### src/rtl/cpu_irq_service_monitor.sv
// cpu_irq_service_monitor
// Watches the CPU bus for the 6502 interrupt entry sequence: three consecutive
// stack pushes (PCH, PCL, P), then the two-byte vector fetch. Each completed
// entry is reported as an IRQ, BRK or NMI pulse, and the pushed PC and P are
// captured. IRQ latency is measured in CPU cycles from irq_n going low.
//
// Every cycle where the next step of the sequence does not match sends the
// tracker back to IDLE. If that cycle is itself a stack write, it is treated
// as the first push of a new entry, so one stray write before a real entry
// does not hide that entry.
module cpu_irq_service_monitor #(
    parameter int LAT_W = 16
) (
    input  logic             clk,
    input  logic             reset,
    input  logic             cpu_cycle,
    input  logic [15:0]      cpu_addr,
    input  logic             cpu_rw,
    input  logic [7:0]       cpu_data,
    input  logic             irq_n,
    output logic             irq_taken,
    output logic             brk_taken,
    output logic             nmi_taken,
    output logic [15:0]      pushed_pc,
    output logic [7:0]       pushed_p,
    output logic [LAT_W-1:0] irq_latency,
    output logic [15:0]      irq_count
);

    typedef enum logic [2:0] {
        S_IDLE  = 3'd0,
        S_PUSH2 = 3'd1,
        S_PUSH3 = 3'd2,
        S_VECL  = 3'd3,
        S_VECH  = 3'd4
    } state_t;

    state_t state;
    state_t state_next;

    // Values captured while the entry sequence is in progress
    logic [7:0]       pch;
    logic [7:0]       pcl;
    logic [7:0]       p_cap;
    logic [7:0]       sp0;
    logic             vec_nmi;
    logic [LAT_W-1:0] lat_cnt;

    // Bus decode for the current cycle
    logic       stack_write;
    logic [7:0] sp_m1;
    logic [7:0] sp_m2;
    logic       push2_hit;
    logic       push3_hit;
    logic       vecl_irq;
    logic       vecl_nmi;
    logic       vech_hit;

    // Control strobes from the output decoder
    logic cap_pch;
    logic cap_pcl;
    logic cap_p;
    logic cap_vec;
    logic complete;

    assign stack_write = !cpu_rw && (cpu_addr[15:8] == 8'h01);
    assign sp_m1       = sp0 - 8'd1;
    assign sp_m2       = sp0 - 8'd2;
    assign push2_hit   = stack_write && (cpu_addr[7:0] == sp_m1);
    assign push3_hit   = stack_write && (cpu_addr[7:0] == sp_m2);
    assign vecl_irq    = cpu_rw && (cpu_addr == 16'hFFFE);
    assign vecl_nmi    = cpu_rw && (cpu_addr == 16'hFFFA);
    assign vech_hit    = cpu_rw && (cpu_addr == (vec_nmi ? 16'hFFFB : 16'hFFFF));

    // State register
    always_ff @(posedge clk) begin
        if (reset) begin
            state <= S_IDLE;
        end else begin
            state <= state_next;
        end
    end

    // Next-state decode; a mismatch restarts at PUSH2 when the cycle is a stack write
    always_comb begin
        state_next = state;
        if (cpu_cycle) begin
            case (state)
                S_IDLE:  state_next = stack_write ? S_PUSH2 : S_IDLE;
                S_PUSH2: state_next = push2_hit ? S_PUSH3 :
                                      (stack_write ? S_PUSH2 : S_IDLE);
                S_PUSH3: state_next = push3_hit ? S_VECL :
                                      (stack_write ? S_PUSH2 : S_IDLE);
                S_VECL:  state_next = (vecl_irq || vecl_nmi) ? S_VECH :
                                      (stack_write ? S_PUSH2 : S_IDLE);
                S_VECH:  state_next = vech_hit ? S_IDLE :
                                      (stack_write ? S_PUSH2 : S_IDLE);
                default: state_next = S_IDLE;
            endcase
        end
    end

    // Output decode: capture strobes and the completion strobe
    always_comb begin
        cap_pch  = 1'b0;
        cap_pcl  = 1'b0;
        cap_p    = 1'b0;
        cap_vec  = 1'b0;
        complete = 1'b0;
        if (cpu_cycle) begin
            case (state)
                S_IDLE: begin
                    cap_pch = stack_write;
                end
                S_PUSH2: begin
                    cap_pcl = push2_hit;
                    cap_pch = !push2_hit && stack_write;
                end
                S_PUSH3: begin
                    cap_p   = push3_hit;
                    cap_pch = !push3_hit && stack_write;
                end
                S_VECL: begin
                    cap_vec = vecl_irq || vecl_nmi;
                    cap_pch = !(vecl_irq || vecl_nmi) && stack_write;
                end
                S_VECH: begin
                    complete = vech_hit;
                    cap_pch  = !vech_hit && stack_write;
                end
                default: begin
                    cap_pch = 1'b0;
                end
            endcase
        end
    end

    // Capture registers for the entry in progress
    always_ff @(posedge clk) begin
        if (reset) begin
            pch     <= 8'h00;
            pcl     <= 8'h00;
            p_cap   <= 8'h00;
            sp0     <= 8'h00;
            vec_nmi <= 1'b0;
        end else begin
            if (cap_pch) begin
                pch <= cpu_data;
                sp0 <= cpu_addr[7:0];
            end
            if (cap_pcl) begin
                pcl <= cpu_data;
            end
            if (cap_p) begin
                p_cap <= cpu_data;
            end
            if (cap_vec) begin
                vec_nmi <= vecl_nmi;
            end
        end
    end

    // Latency counter: counts CPU cycles with irq_n low, saturating; clears when high
    always_ff @(posedge clk) begin
        if (reset) begin
            lat_cnt <= '0;
        end else if (cpu_cycle) begin
            if (irq_n) begin
                lat_cnt <= '0;
            end else if (!(&lat_cnt)) begin
                lat_cnt <= lat_cnt + LAT_W'(1);
            end
        end
    end

    // Completion outputs: one-clock classified pulse plus captured PC/P and IRQ stats
    always_ff @(posedge clk) begin
        if (reset) begin
            irq_taken   <= 1'b0;
            brk_taken   <= 1'b0;
            nmi_taken   <= 1'b0;
            pushed_pc   <= 16'h0000;
            pushed_p    <= 8'h00;
            irq_latency <= '0;
            irq_count   <= 16'h0000;
        end else begin
            irq_taken <= 1'b0;
            brk_taken <= 1'b0;
            nmi_taken <= 1'b0;
            if (complete) begin
                pushed_pc <= {pch, pcl};
                pushed_p  <= p_cap;
                if (vec_nmi) begin
                    nmi_taken <= 1'b1;
                end else if (p_cap[4]) begin
                    brk_taken <= 1'b1;
                end else begin
                    irq_taken <= 1'b1;
                    irq_count <= irq_count + 16'd1;
                    // Line already released means no pending IRQ to measure
                    irq_latency <= irq_n ? '0 : lat_cnt;
                end
            end
        end
    end

endmodule

### config.mk
export PLATFORM = asap7
export DESIGN_NAME = cpu_irq_service_monitor
export DESIGN_NICKNAME = d
export VERILOG_FILES = /design/src/rtl/cpu_irq_service_monitor.sv
export SDC_FILE = /design/constraint.sdc
export NUM_CORES = 1
export LEC_CHECK = 0
export ABC_AREA = 1
export CAP_MARGIN = 20
export CORE_UTILIZATION = 58
export CORNER = WC
export DETAILED_ROUTE_END_ITERATION = 7
export DONT_BUFFER_PORTS = 1
export PLACE_DENSITY = 0.87
export SYNTH_ARGS = -nofsm -noshare
export SYNTH_HDL_FRONTEND = slang
export SYNTH_SLANG_ARGS = --single-unit
### constraint.sdc
# times in ps, capacitances in fF
create_clock -name clk -period 465 [get_ports clk]
set_input_delay 93 -clock clk [delete_from_list [all_inputs] [get_ports clk]]
set_output_delay 93 -clock clk [all_outputs]
set_load 1 [all_outputs]
Word-level counts from Yosys, hierarchy flattened

Cells that the tools add are included.

Muxes and demuxes: 23
Equal/unequal tests: 11
Reduce and logical (&&, ||, !) cells: 22
Add/subtract/negate cells: 4
Bitwise operators: 3

Operators with widths:

| operator                                            | number |
|---|---|
| two-way mux 16 bit                                  | 3 |
| adder 16 x 1 -> 16 bit, second input constant       | 2 |
| equality test 16 bit, second input constant         | 2 |
| equality test 16 bit                                | 1 |
| equality test 8 bit                                 | 2 |
| AND reduction 16 bit                                | 1 |
| case mux 3 bit (5 select lines)                     | 1 |
| two-way mux 1 bit                                   | 14 |
| two-way mux 3 bit                                   | 4 |
| logical AND 1 bit                                   | 10 |
| equality test 8 x 1 -> 1 bit, second input constant | 1 |
| subtractor 8 x 1 -> 8 bit, second input constant    | 1 |
| subtractor 8 x 2 -> 8 bit, second input constant    | 1 |
| equality test 3 x 2 -> 1 bit, second input constant | 2 |
| logical NOT 1 bit                                   | 5 |
| case mux 1 bit (5 select lines)                     | 1 |
| equality test 3 x 1 -> 1 bit, second input constant | 1 |
| equality test 3 bit, second input constant          | 1 |
| logical NOT 3 bit                                   | 1 |
| inverter 1 bit                                      | 3 |
| AND reduction 3 bit                                 | 1 |
| OR reduction 3 bit                                  | 1 |
| inequality test 2 bit, second input constant        | 1 |
| AND reduction 2 bit                                 | 1 |
| other kinds (2)                                     | 2 |

Flip-flop bits (word level): 111
Input port bits: 29
Output and inout bits: 59
Logic and storage cells: 77

Logic depth before layout (Yosys ltp)

Gate-level depths: netlist of run 1.

Depth after elaboration: 7
Depth in mapped cells: 15
Depth with buffers taken out: 13

Least setup slack after synthesis of run 1

No wires, ideal clock.

Path type: reg2reg
Start: reg lat_cnt[1]
End: reg lat_cnt[4]
Clock period less this slack: 535.0 ps
Library setup time: 30.0 ps
Path buffers: 1
Slack: -70.0 ps
Cell stages (with the launch flop): 12
Data arrival time: 505.1 ps
Data required time: 435.0 ps
Cell sequence: DFFHQNx1 -> NOR2x2 -> NAND3x1 -> NOR2x1 -> NAND2x1 -> NOR2x1 -> AND4x1 -> NAND3x1 -> OAI21x1 -> BUFx3 -> OAI21x1 -> AOI21x1

Cells in the longest elaborated chain, start to end: 3
Elaborated cells between the ends (all ways): 6
Classes of those cells: 1 x add/sub; 1 x eq/ne; 2 x mux; 2 x reduce/logical

Ends and longest elaborated chain:

| what                                                           | line     | source |
|---|---|---|
| start: declaration                                             | 47       | `logic [LAT_W-1:0] lat_cnt;` |
| start signal: assignment                                       | 171      | `lat_cnt <= lat_cnt + LAT_W'(1);` |
| adder 16 x 1 -> 16 bit or AND reduction 16 bit (tied branches) | 171, 170 |  |
| two-way mux 16 bit or inequality test 2 bit (tied branches)    | -        |  |
| two-way mux 16 bit or AND reduction 2 bit (tied branches)      | -        |  |

Several ways; a longest one is shown, not always the timed one. The select of a mux whose other input is x is not followed.
A chain may end at the register's enable or synchronous reset.

Worst setup path in the final report of run 1

Start: reg sp0[1]
End: reg sp0[6]

Cells in the longest elaborated chain, start to end: 7
Elaborated cells between the ends (all ways): 12
Classes of those cells: 2 x add/sub; 2 x eq/ne; 2 x mux; 6 x reduce/logical

Ends and longest elaborated chain:

| what                                                                   | line     | source |
|---|---|---|
| start: declaration                                                     | 45       | `logic [7:0] sp0;` |
| start signal: assignment                                               | 149      | `sp0 <= cpu_addr[7:0];` |
| subtractor 8 x 2 -> 8 bit or subtractor 8 x 1 -> 8 bit (tied branches) | 68, 67   |  |
| equality test 8 bit, on equally long branches                          | 70, 69   |  |
| logical AND 1 bit, on equally long branches                            | 70, 69   |  |
| logical NOT 1 bit, on equally long branches                            | 121, 117 |  |
| logical AND 1 bit, on equally long branches                            | 121, 117 |  |
| case mux 1 bit (5 select lines) (*)                                    | 111      | `case (state)` |
| two-way mux 1 bit (*)                                                  | 110      | `if (cpu_cycle) begin` |

Mark *: on every way between the ends. The rest lies on a longest branch, timed or not.

==> flow_metrics.tcl, run 1 <==
set metrics [dict create \
    max_freq_mhz 1950 \
    ys_seq_elements 111 \
    setup.worst_path.start_class "flop" \
    final_cell_area_um2 109 \
    ioPinCount 88 \
    violations "hold timing, setup timing" \
    synth.distinct_cells 33 \
    area_delta_synth_final_pct 15.0 \
    cp.required_ps 545 \
    final.min_clock_period_ps 512 \
    setup_ws_ps -46.9 \
    hold_class "primary input to flop" \
    drive_above_1_share 0.312 \
    drv_cap 0 \
    drt_pass1_iterations 4 \
    drc 0 \
    initial_utilization 0.588 \
    timing.slew.headroom 0.429 \
    cts_tree "done" \
    die-area_um2 219 \
    numCtsBuffers 9 \
    first_global_vias 6453 \
    yosysTopAreaCell "DFFHQNx1" \
    synth_top_flop_cell "DFFHQNx1" \
    finalCritPeriodShare 1.10 \
    wl_um 1870 \
    synth_cells 777 \
    final_util 0.676 \
    syn_nets 806 \
    syn_avg_cell_area_um2 0.122 \
    setup_viol 47 \
    clockBufferDepth 2 \
    clkLatencyLatePin_ps 100 \
    tightest_slew_ps 183 \
    ant_nets 0 \
    worstPathArrival_ps 592 \
    drv_slew 0 \
    path_class "flop to flop" \
    grt_usage 0.106 \
    wl_per_cell_um 1.94 \
    route.m3.wl_um 964 \
    port_buffers 0 \
    fp.dieW_um 14.8 \
    fin_cells 960 \
    synth_top_area_frac 0.340 \
    fin_nets 890 \
    rsz0062_at_grt "true" \
    crit_path_end_kind "flop" \
    clkTransAtPathRegs_ps 51 \
    finalHoldViolations 27 \
    power_mw 0.382 \
    rr_worst_depth 13 \
    synthTopCellsByArea "DFFHQNx1 34%, AOI21x1 9.1%, INVx1 6.7%" \
    die_h_um 14.8 \
    status "complete, but fails checks" \
    cellPowerDensity_nw_per_um2 3490 \
    cts_max_level 3 \
    min_delay_path_depth 1 \
    drt-m2-wl_um 648 \
    cts.sinks 111 \
    diodes 0 \
    fin_worst_skew_ps 9.01 \
    cts_root_buf "BUFx4" \
    dp_cells 890 \
    worst-path-max-fanout 7 \
    setup_tns_ps -1432 \
    async_reset_ff_frac 0 \
    ir_drop_mv 1.45 \
    p_leak_nw 1440 \
    gp_congestion 0.559 \
    dpl_cell_area_um2 99.9 \
    overflow 0 \
    netlist_area_um2 95.1 \
    dp_hpwl_um 1370 \
    grt_pass1_wl_um 2990 \
    dpl_worst_slack_ps -44.8 \
    wl_m4_um 188 \
    seq_area_frac_synth 0.340 \
    hold_ws_ps -20.7 \
    grt_start_max_net_pins 51 \
    core_area_um2 162 \
    yosysWarnings 1 \
    vias_per_cell 6.99 \
    drt_iter0_markers 61 \
    vias 6708 \
    row_count 47 \
]
## final timing paths
check / from / end / slack, ps
min: reset / irq_count[14] / -21
max reg2reg: sp0[1] / sp0[6] / -47
min reg2reg: pcl[2] / pushed_pc[2] / 73
max: sp0[1] / sp0[6] / -47
## cell usage in the layout (no fill, tap or decap), types with 2 or more instances in the layout
master,synthesis,final
AND2x2,25,24
AND2x4,1,3
AND3x1,23,21
AND4x1,10,8
AND4x2,0,2
AND5x1,3,3
AO21x1,32,32
AOI211x1,3,3
AOI21x1,74,74
BUFx10,0,2
BUFx12f,1,4
BUFx2,29,76
BUFx3,7,15
BUFx4,1,9
BUFx6f,3,18
DFFHQNx1,111,111
INVx1,146,140
INVx2,6,11
NAND2x1,57,48
NAND2x2,4,14
NAND3x1,24,19
NAND3x2,1,6
NOR2x1,55,52
NOR2x2,3,6
NOR3x1,9,9
OA21x2,37,37
OAI21x1,54,54
OAI22x1,15,15
OR3x1,6,5
OR4x1,2,2
XNOR2x2,6,6
XOR2x2,25,25
## critical path, cell delays in order, from the launching register on
cell and delay [ps]:
DFFHQNx1 96, BUFx3 39, NAND2x2 26, NOR2x2 33, NAND2x2 26, XOR2x2 52
NOR2x2 22, NOR2x1 25, AOI21x1 21, OAI21x1 18, OAI21x1 40, BUFx6f 52
NAND3x2 19, AOI21x1 18
## cell usage after synthesis, types with 3 or more instances
| cell | instances |
|---|---|
| NOR3x1 | 9 |
| XNOR2x2 | 6 |
| INVx2 | 6 |
| AOI211x1 | 3 |
| NAND2x1 | 57 |
| OR3x1 | 6 |
| NAND2x2 | 4 |
| NAND3x1 | 24 |
| BUFx6f | 3 |
| INVx1 | 146 |
| OAI22x1 | 15 |
| AO21x1 | 32 |
| AND4x1 | 10 |
| NOR2x1 | 55 |
| BUFx2 | 29 |
| DFFHQNx1 | 111 |
| AND2x2 | 25 |
| AND5x1 | 3 |
| OA21x2 | 37 |
| OAI21x1 | 54 |
| XOR2x2 | 25 |
| AND3x1 | 23 |
| NOR2x2 | 3 |
| BUFx3 | 7 |
| AOI21x1 | 74 |
## where the power goes
| part | switching, mW | internal (mW) | leakage [nW] |
|---|---|---|---|
| Sequential | 0.000905 | 0.222 | 280 |
| Combinational | 0.0191 | 0.0158 | 1130 |
| Clock | 0.0798 | 0.0431 | 30.0 |
## flip-flops by register name, indices dropped and copies added (netlist names)
name and flops:
pcl 8, pch 8, nmi_taken 1, lat_cnt 16
pushed_p 8, brk_taken 1, irq_latency 16, p_cap 8
irq_count 16, vec_nmi 1, pushed_pc 16, sp0 8
state 3, irq_taken 1
## area by class of cell
class / instances / area (µm²)
Tap cell: 94 / 2.74
Clock buffer: 11 / 1.20
Inverter: 152 / 6.88
Clock inverter: 5 / 1.17
Timing Repair Buffer: 113 / 10.7
Fill cell: 708 / 52.3
Sequential cell: 111 / 32.4
Multi-Input combinational cell: 474 / 54.4
## per-layer routing
layer,up-vias,GRT usage,part of all wire
M1,2635,-,-
M2,3623,0.224,0.35
M3,382,0.231,0.52
M4,68,0.0257,0.10
M5,0,0.0296,0.034
M6,0,0,0
M7,-,0,0
## timing repair
item / in CTS / in global routing
hold endpoints to repair: 53 / 31
pin swaps: 34 / 28
cloned: 5 / 1
setup buffers: 22 / 7
endpoints found under the setup margin: 51 / 78
hold buffers: 19 / 3
gates resized for setup: 40 / 19
## cells by family (layout without fill, tap and decap cells)
| kind of cell | after synthesis | count (layout) | synth area share |
|---|---|---|---|
| compound gates | 216 | 216 | 0.256 |
| xor+xnor | 31 | 31 | 0.0523 |
| buf+inv | 195 | 281 | 0.110 |
| flops | 111 | 111 | 0.340 |
| simple gates | 224 | 227 | 0.241 |
No activity file was read; power rests on OpenSTA's default activity.
==> run 2, diff against run 1 <==
--- a/config.mk
+++ b/config.mk
@@ -7,11 +7,12 @@
 export LEC_CHECK = 0
 export ABC_AREA = 1
 export CAP_MARGIN = 20
-export CORE_UTILIZATION = 58
+export CORE_UTILIZATION = 60
 export CORNER = WC
+export CTS_BUF_LIST = BUFx4_ASAP7_75t_R
 export DETAILED_ROUTE_END_ITERATION = 7
 export DONT_BUFFER_PORTS = 1
-export PLACE_DENSITY = 0.87
+export PLACE_DENSITY = 0.86
 export SYNTH_ARGS = -nofsm -noshare
 export SYNTH_HDL_FRONTEND = slang
 export SYNTH_SLANG_ARGS = --single-unit
==> constraint.sdc (replaced) <==
# times in ps, capacitances in fF
create_clock -name clk -period 512 [get_ports clk]
set_input_delay 102.4 -clock clk [delete_from_list [all_inputs] [get_ports clk]]
set_output_delay 102.4 -clock clk [all_outputs]
set_load 1 [all_outputs]
==> run 2 against run 1 <==
Compared with the run above: the run ends with setup timing unresolved; first-iteration DRC count up 110%; critical path depth shrank 2; sequential share of layout area is 1.6 points higher; via count shrank 4.5%; die area decreased by 2.9%; non-clock buffer count fell by 41; largest power group unchanged; sequential power decreased by 9.0%; routed wire length shrank 5.2%.
==> flow_metrics.tcl, run 2 (same netlist as run 1, synthesis figures left out) <==
set metrics [dict create \
    die_h_um 14.6 \
    final_common_cell "INVx1" \
    cts_tree "done" \
    grt_usage 0.101 \
    status "complete, but fails checks" \
    grt_pass1_wl_um 2800 \
    route.m3.wl_um 901 \
    core_area_um2 156 \
    port_buffers 0 \
    vias_per_cell 7.00 \
    finalCritPeriodShare 1.02 \
    grt_start_max_net_pins 33 \
    timing.slew.headroom 0.311 \
    fin_nets 847 \
    top_layer "M5" \
    final_cell_mix "139 x INVx1, 111 x DFFHQNx1, 74 x AOI21x1" \
    tightest_slew_ps 220 \
    die-area_um2 213 \
    fin_worst_skew_ps 8.93 \
    dpl_worst_slack_ps -6.02 \
    drt-m2-wl_um 612 \
    hold_ws_ps 6.70 \
    final_util 0.668 \
    area_delta_synth_final_pct 9.23 \
    p_sw_mw 0.0918 \
    drc 0 \
    final.min_clock_period_ps 520 \
    overflow 0 \
    wl_per_cell_um 1.93 \
    initial_utilization 0.611 \
    drv_slew 0 \
    row_count 46 \
    wl_um 1770 \
    finalHoldViolations 0 \
    cts_max_level 3 \
    diodes 0 \
    ir_drop_mv 1.46 \
    rsz0062_at_grt "true" \
    first_global_vias 6010 \
    wl_m4_um 189 \
    power.share.switching 0.269 \
    vias 6407 \
    p_seq_frac 0.595 \
    setup.worst_path.start_class "flop" \
    cp.required_ps 589 \
    power_frac_clock 0.315 \
    worst-path-max-fanout 6 \
    numCtsBuffers 9 \
    crit_path_end_kind "flop" \
    cts_root_buf "BUFx4" \
    ant_nets 0 \
    ioPinCount 88 \
    cellPowerDensity_nw_per_um2 3280 \
    dp_hpwl_um 1330 \
    clkTransAtPathRegs_ps 54 \
    setup_viol 17 \
    drt_pass1_iterations 3 \
    drt_iter0_markers 126 \
    dp_cells 862 \
    max_freq_mhz 1920 \
    hold_class "primary input to flop" \
    ff2ff_setup_slack_ps -8 \
    gp_congestion 0.538 \
    path_class "flop to flop" \
    clkLatencyLatePin_ps 101 \
    p_leak_nw 1300 \
    violations "setup timing" \
    combinationalPowerShare 0.090 \
    fin_cells 915 \
    p_int_mw 0.248 \
    cts.sinks 111 \
    worstPathArrival_ps 597 \
    drive_above_1_share 0.264 \
    fp.dieW_um 14.6 \
    drv_cap 0 \
    clockBufferDepth 2 \
    setup_ws_ps -8.28 \
]
-- run 2: worst paths after layout --
| check | cells after the start | end | from |
|---|---|---|---|
| setup reg to reg | 11 | lat_cnt[7] | lat_cnt[3] |
| hold / removal | 2 | p_cap[7] | cpu_data[7] |
| setup / recovery | 11 | lat_cnt[7] | lat_cnt[3] |
| hold reg to reg | 1 | pushed_pc[2] | pcl[2] |
-- run 2: timing repair --
item                                    in CTS  in global routing
hold buffers                                 1                 11
pin swaps                                    6                 30
endpoints found under the setup margin      44                 50
endpoints found under the hold margin       32                 26
setup buffers                                5                 16
gates cloned                                 2                  2
-- run 2: worst max-delay path, cell delays in order (launching register included) --
cell and delay, ps:
DFFHQNx1 95, NOR2x1 35, NAND3x1 30, NOR2x1 30
NAND2x1 27, NOR2x1 31, AND4x2 68, NAND3x2 24
OAI21x1 55, BUFx10 56, OAI21x1 18, AOI21x1 28
-- run 2: final cells by class --
cell class | instances | area, µm²
Clock buffer | 10 | 1.02
Clock inverter | 6 | 1.27
Fill cell | 744 | 51.7
Inverter | 152 | 6.84
Multi-Input combinational cell | 472 | 53.4
Sequential cell | 111 | 32.4
Tap cell | 92 | 2.68
Timing Repair Buffer | 72 | 6.28
-- run 2: metal layers --
layer | up-vias | GRT usage
M7 | - | 0
M6 | 0 | 0
M5 | 0 | 0.0351
M4 | 61 | 0.0301
M3 | 364 | 0.213
M2 | 3433 | 0.213
M1 | 2549 | -
-- run 2: power groups by stage --
stage | Combinational [mW] | Sequential (mW) | Clock, mW
2_1_floorplan | 0.0275 | 0.212 | 0
3_3_place_gp | 0.0251 | 0.212 | 0
3_5_place_dp | 0.0256 | 0.212 | 0
4_1_cts | 0.0283 | 0.203 | 0.107
5_1_grt | 0.0322 | 0.203 | 0.114
6_report | 0.0307 | 0.203 | 0.107
-- run 2: metrics by stage --
stage	cell area (µm²)	setup TNS [ps]	total power, mW
after floorplan	95.8	-259	0.240
after global placement	97.3	0	0.237
after detailed placement	97.3	-62.0	0.237
after CTS	101	-31.6	0.338
after global routing	104	-621	0.349
final	104	-63.9	0.341
==> run 3, diff against run 2 <==
--- a/config.mk
+++ b/config.mk
@@ -6,13 +6,13 @@
 export NUM_CORES = 1
 export LEC_CHECK = 0
 export ABC_AREA = 1
-export CAP_MARGIN = 20
-export CORE_UTILIZATION = 60
+export CORE_MARGIN = 3
+export CORE_UTILIZATION = 35
 export CORNER = WC
 export CTS_BUF_LIST = BUFx4_ASAP7_75t_R
 export DETAILED_ROUTE_END_ITERATION = 7
 export DONT_BUFFER_PORTS = 1
-export PLACE_DENSITY = 0.86
+export PLACE_DENSITY = 0.59
 export SYNTH_ARGS = -nofsm -noshare
 export SYNTH_HDL_FRONTEND = slang
 export SYNTH_SLANG_ARGS = --single-unit
==> run 3 against run 2 <==
Compared with the run above: the flow finishes with violations (hold timing); clock power increased by 7%; core utilization is 27 points lower; worst setup slack improved by 8.5 ps; power rose by 1.6%; sequential power barely moved; flip-flop and latch count unchanged; sequential share of layout area shrank 0.58 points; critical endpoint is now sp0[0]; critical path type unchanged.
==> flow_metrics.tcl, run 3 (same netlist as run 1, synthesis figures left out) <==
set metrics [dict create \
    ant_nets 0 \
    slowest_delay_ps 123 \
    hold_ws_ps -2.01 \
    clkTransAtPathRegs_ps 53 \
    cellPowerDensity_nw_per_um2 3270 \
    combinationalPowerShare 0.085 \
    final-seq-area_um2 32.4 \
    worst-path-max-fanout 6 \
    cts.sinks 111 \
    setup_tns_ps 0 \
    vias 6244 \
    drt_iter0_markers 93 \
    grt_usage 0.0465 \
    hold_end "lat_cnt[15]" \
    dpl_worst_slack_ps -0.887 \
    crit_path_end_kind "flop" \
    drv_slew 0 \
    p_int_mw 0.248 \
    final_cell_mix "140 x INVx1, 111 x DFFHQNx1, 74 x AOI21x1" \
    diodes 0 \
    min_delay_path_depth 1 \
    cts_max_level 3 \
    cp.required_ps 591 \
    cp_slowest_cell "DFFHQNx1" \
    max_freq_mhz 1950 \
    row_count 60 \
    clockBufferDepth 2 \
    initial_utilization 0.358 \
    first_global_vias 5609 \
    fin_worst_skew_ps 12.2 \
    hold_class "primary input to flop" \
    dpl_cell_area_um2 99.2 \
    cts_root_buf "BUFx4" \
    vias_per_cell 6.55 \
    die-area_um2 506 \
    timing.slew.headroom 0.586 \
    finalHoldViolations 1 \
    fin_nets 857 \
    ir_drop_mv 1.38 \
    r2r-start "sp0[2]" \
    dp_hpwl_um 1540 \
    final_util 0.398 \
    tightest_slew_ps 132 \
    finalCritPeriodShare 1.00 \
    setup_ws_ps 0.209 \
    die_h_um 22.5 \
    hold_path.startpoint "reset" \
    p_leak_nw 1320 \
    r2r_end "sp0[0]" \
    p_sw_mw 0.0967 \
    rsz0062_at_grt "true" \
    final.min_clock_period_ps 512 \
    power_frac_clock 0.329 \
    violations "hold timing" \
    fillerInstances 1339 \
    final_cell_area_um2 106 \
    drive_above_1_share 0.277 \
    cts_tree "done" \
    ff2ff_setup_slack_ps 0.2 \
    area_delta_synth_final_pct 11.3 \
    grt_pass1_wl_um 3020 \
    fp.dieW_um 22.5 \
    ioPinCount 88 \
    wl_um 2020 \
    core_area_um2 266 \
    rr_worst_depth 13 \
    final_common_cell "INVx1" \
    port_buffers 0 \
    gp_congestion 0.524 \
    multi_input_area_um2 53.6 \
    setup_viol 0 \
    setup.worst_path.start_class "flop" \
    drv_cap 0 \
    dp_cells 899 \
    grt_start_max_net_pins 51 \
    fin_cells 953 \
    path_class "flop to flop" \
    worstPathArrival_ps 591 \
    p_seq_frac 0.586 \
    drt_pass1_iterations 3 \
    path_cells "BUFx3, XOR2x2, NOR2x1, OAI21x1, NOR2x1, NAND2x1, NOR2x1, AOI21x1, OAI21x1, OAI21x1, BUFx6f, NAND3x1, AOI21x1" \
    clkLatencyLatePin_ps 106 \
    power_mw 0.346 \
    wl_per_cell_um 2.12 \
    drc 0 \
    power.share.switching 0.279 \
    overflow 0 \
    numCtsBuffers 9 \
    status "complete, but fails checks" \
]
## run 3: worst max path at each step
stage / slack [ps] / cells past startpoint / to / start
after global placement: 3 / 10 / p_cap[7] / sp0[2]
after global routing: -27 / 13 / pch[1] / sp0[2]
after detailed placement: -0.9 / 10 / p_cap[0] / sp0[2]
after CTS: -3 / 12 / pch[7] / sp0[2]
final: 0.2 / 13 / sp0[0] / sp0[2]
after floorplan: -16 / 11 / lat_cnt[4] / lat_cnt[3]
## run 3: critical path: cells and delay by family, from the launching register on
kind | cells | cell delay (ps)
flip-flops | 1 | 123
AND/OR/NAND/NOR | 5 | 99
XOR/XNOR | 1 | 55
buffers and inverters | 2 | 94
AO/OA/AOI/OAI | 5 | 112
## run 3: routing by layer
layer	routed length, µm	track usage
M7	0	0
M6	0	0
M5	89	0.0184
M4	188	0.0197
M3	898	0.0834
M2	846	0.106
## run 3: layout make-up
| cell class | count | area share |
|---|---|---|
| Sequential cell | 111 | 0.306 |
| Tap cell | 120 | 0.0331 |
| Inverter | 152 | 0.0646 |
| Clock buffer | 9 | 0.00868 |
| Multi-Input combinational cell | 472 | 0.506 |
| Timing Repair Buffer | 82 | 0.0663 |
| Clock inverter | 7 | 0.0156 |
## run 3: timing repair
| item | 4_1_cts | 5_1_grt |
|---|---|---|
| setup endpoints to repair | 29 | 52 |
| setup buffers | 1 | 15 |
| pin swaps | 1 | 27 |
| hold endpoints to repair | 37 | 15 |
| resized for setup | 6 | 17 |
| gates cloned | 1 | 2 |
| hold buffers | 10 | 9 |
## run 3: power groups by stage
stage / combinational, mW / sequential (mW) / clock, mW
after floorplan: 0.0275 / 0.212 / 0
after global placement: 0.0262 / 0.212 / 0
after detailed placement: 0.0261 / 0.212 / 0
after CTS: 0.0267 / 0.203 / 0.117
after global routing: 0.0312 / 0.203 / 0.123
final: 0.0296 / 0.203 / 0.114
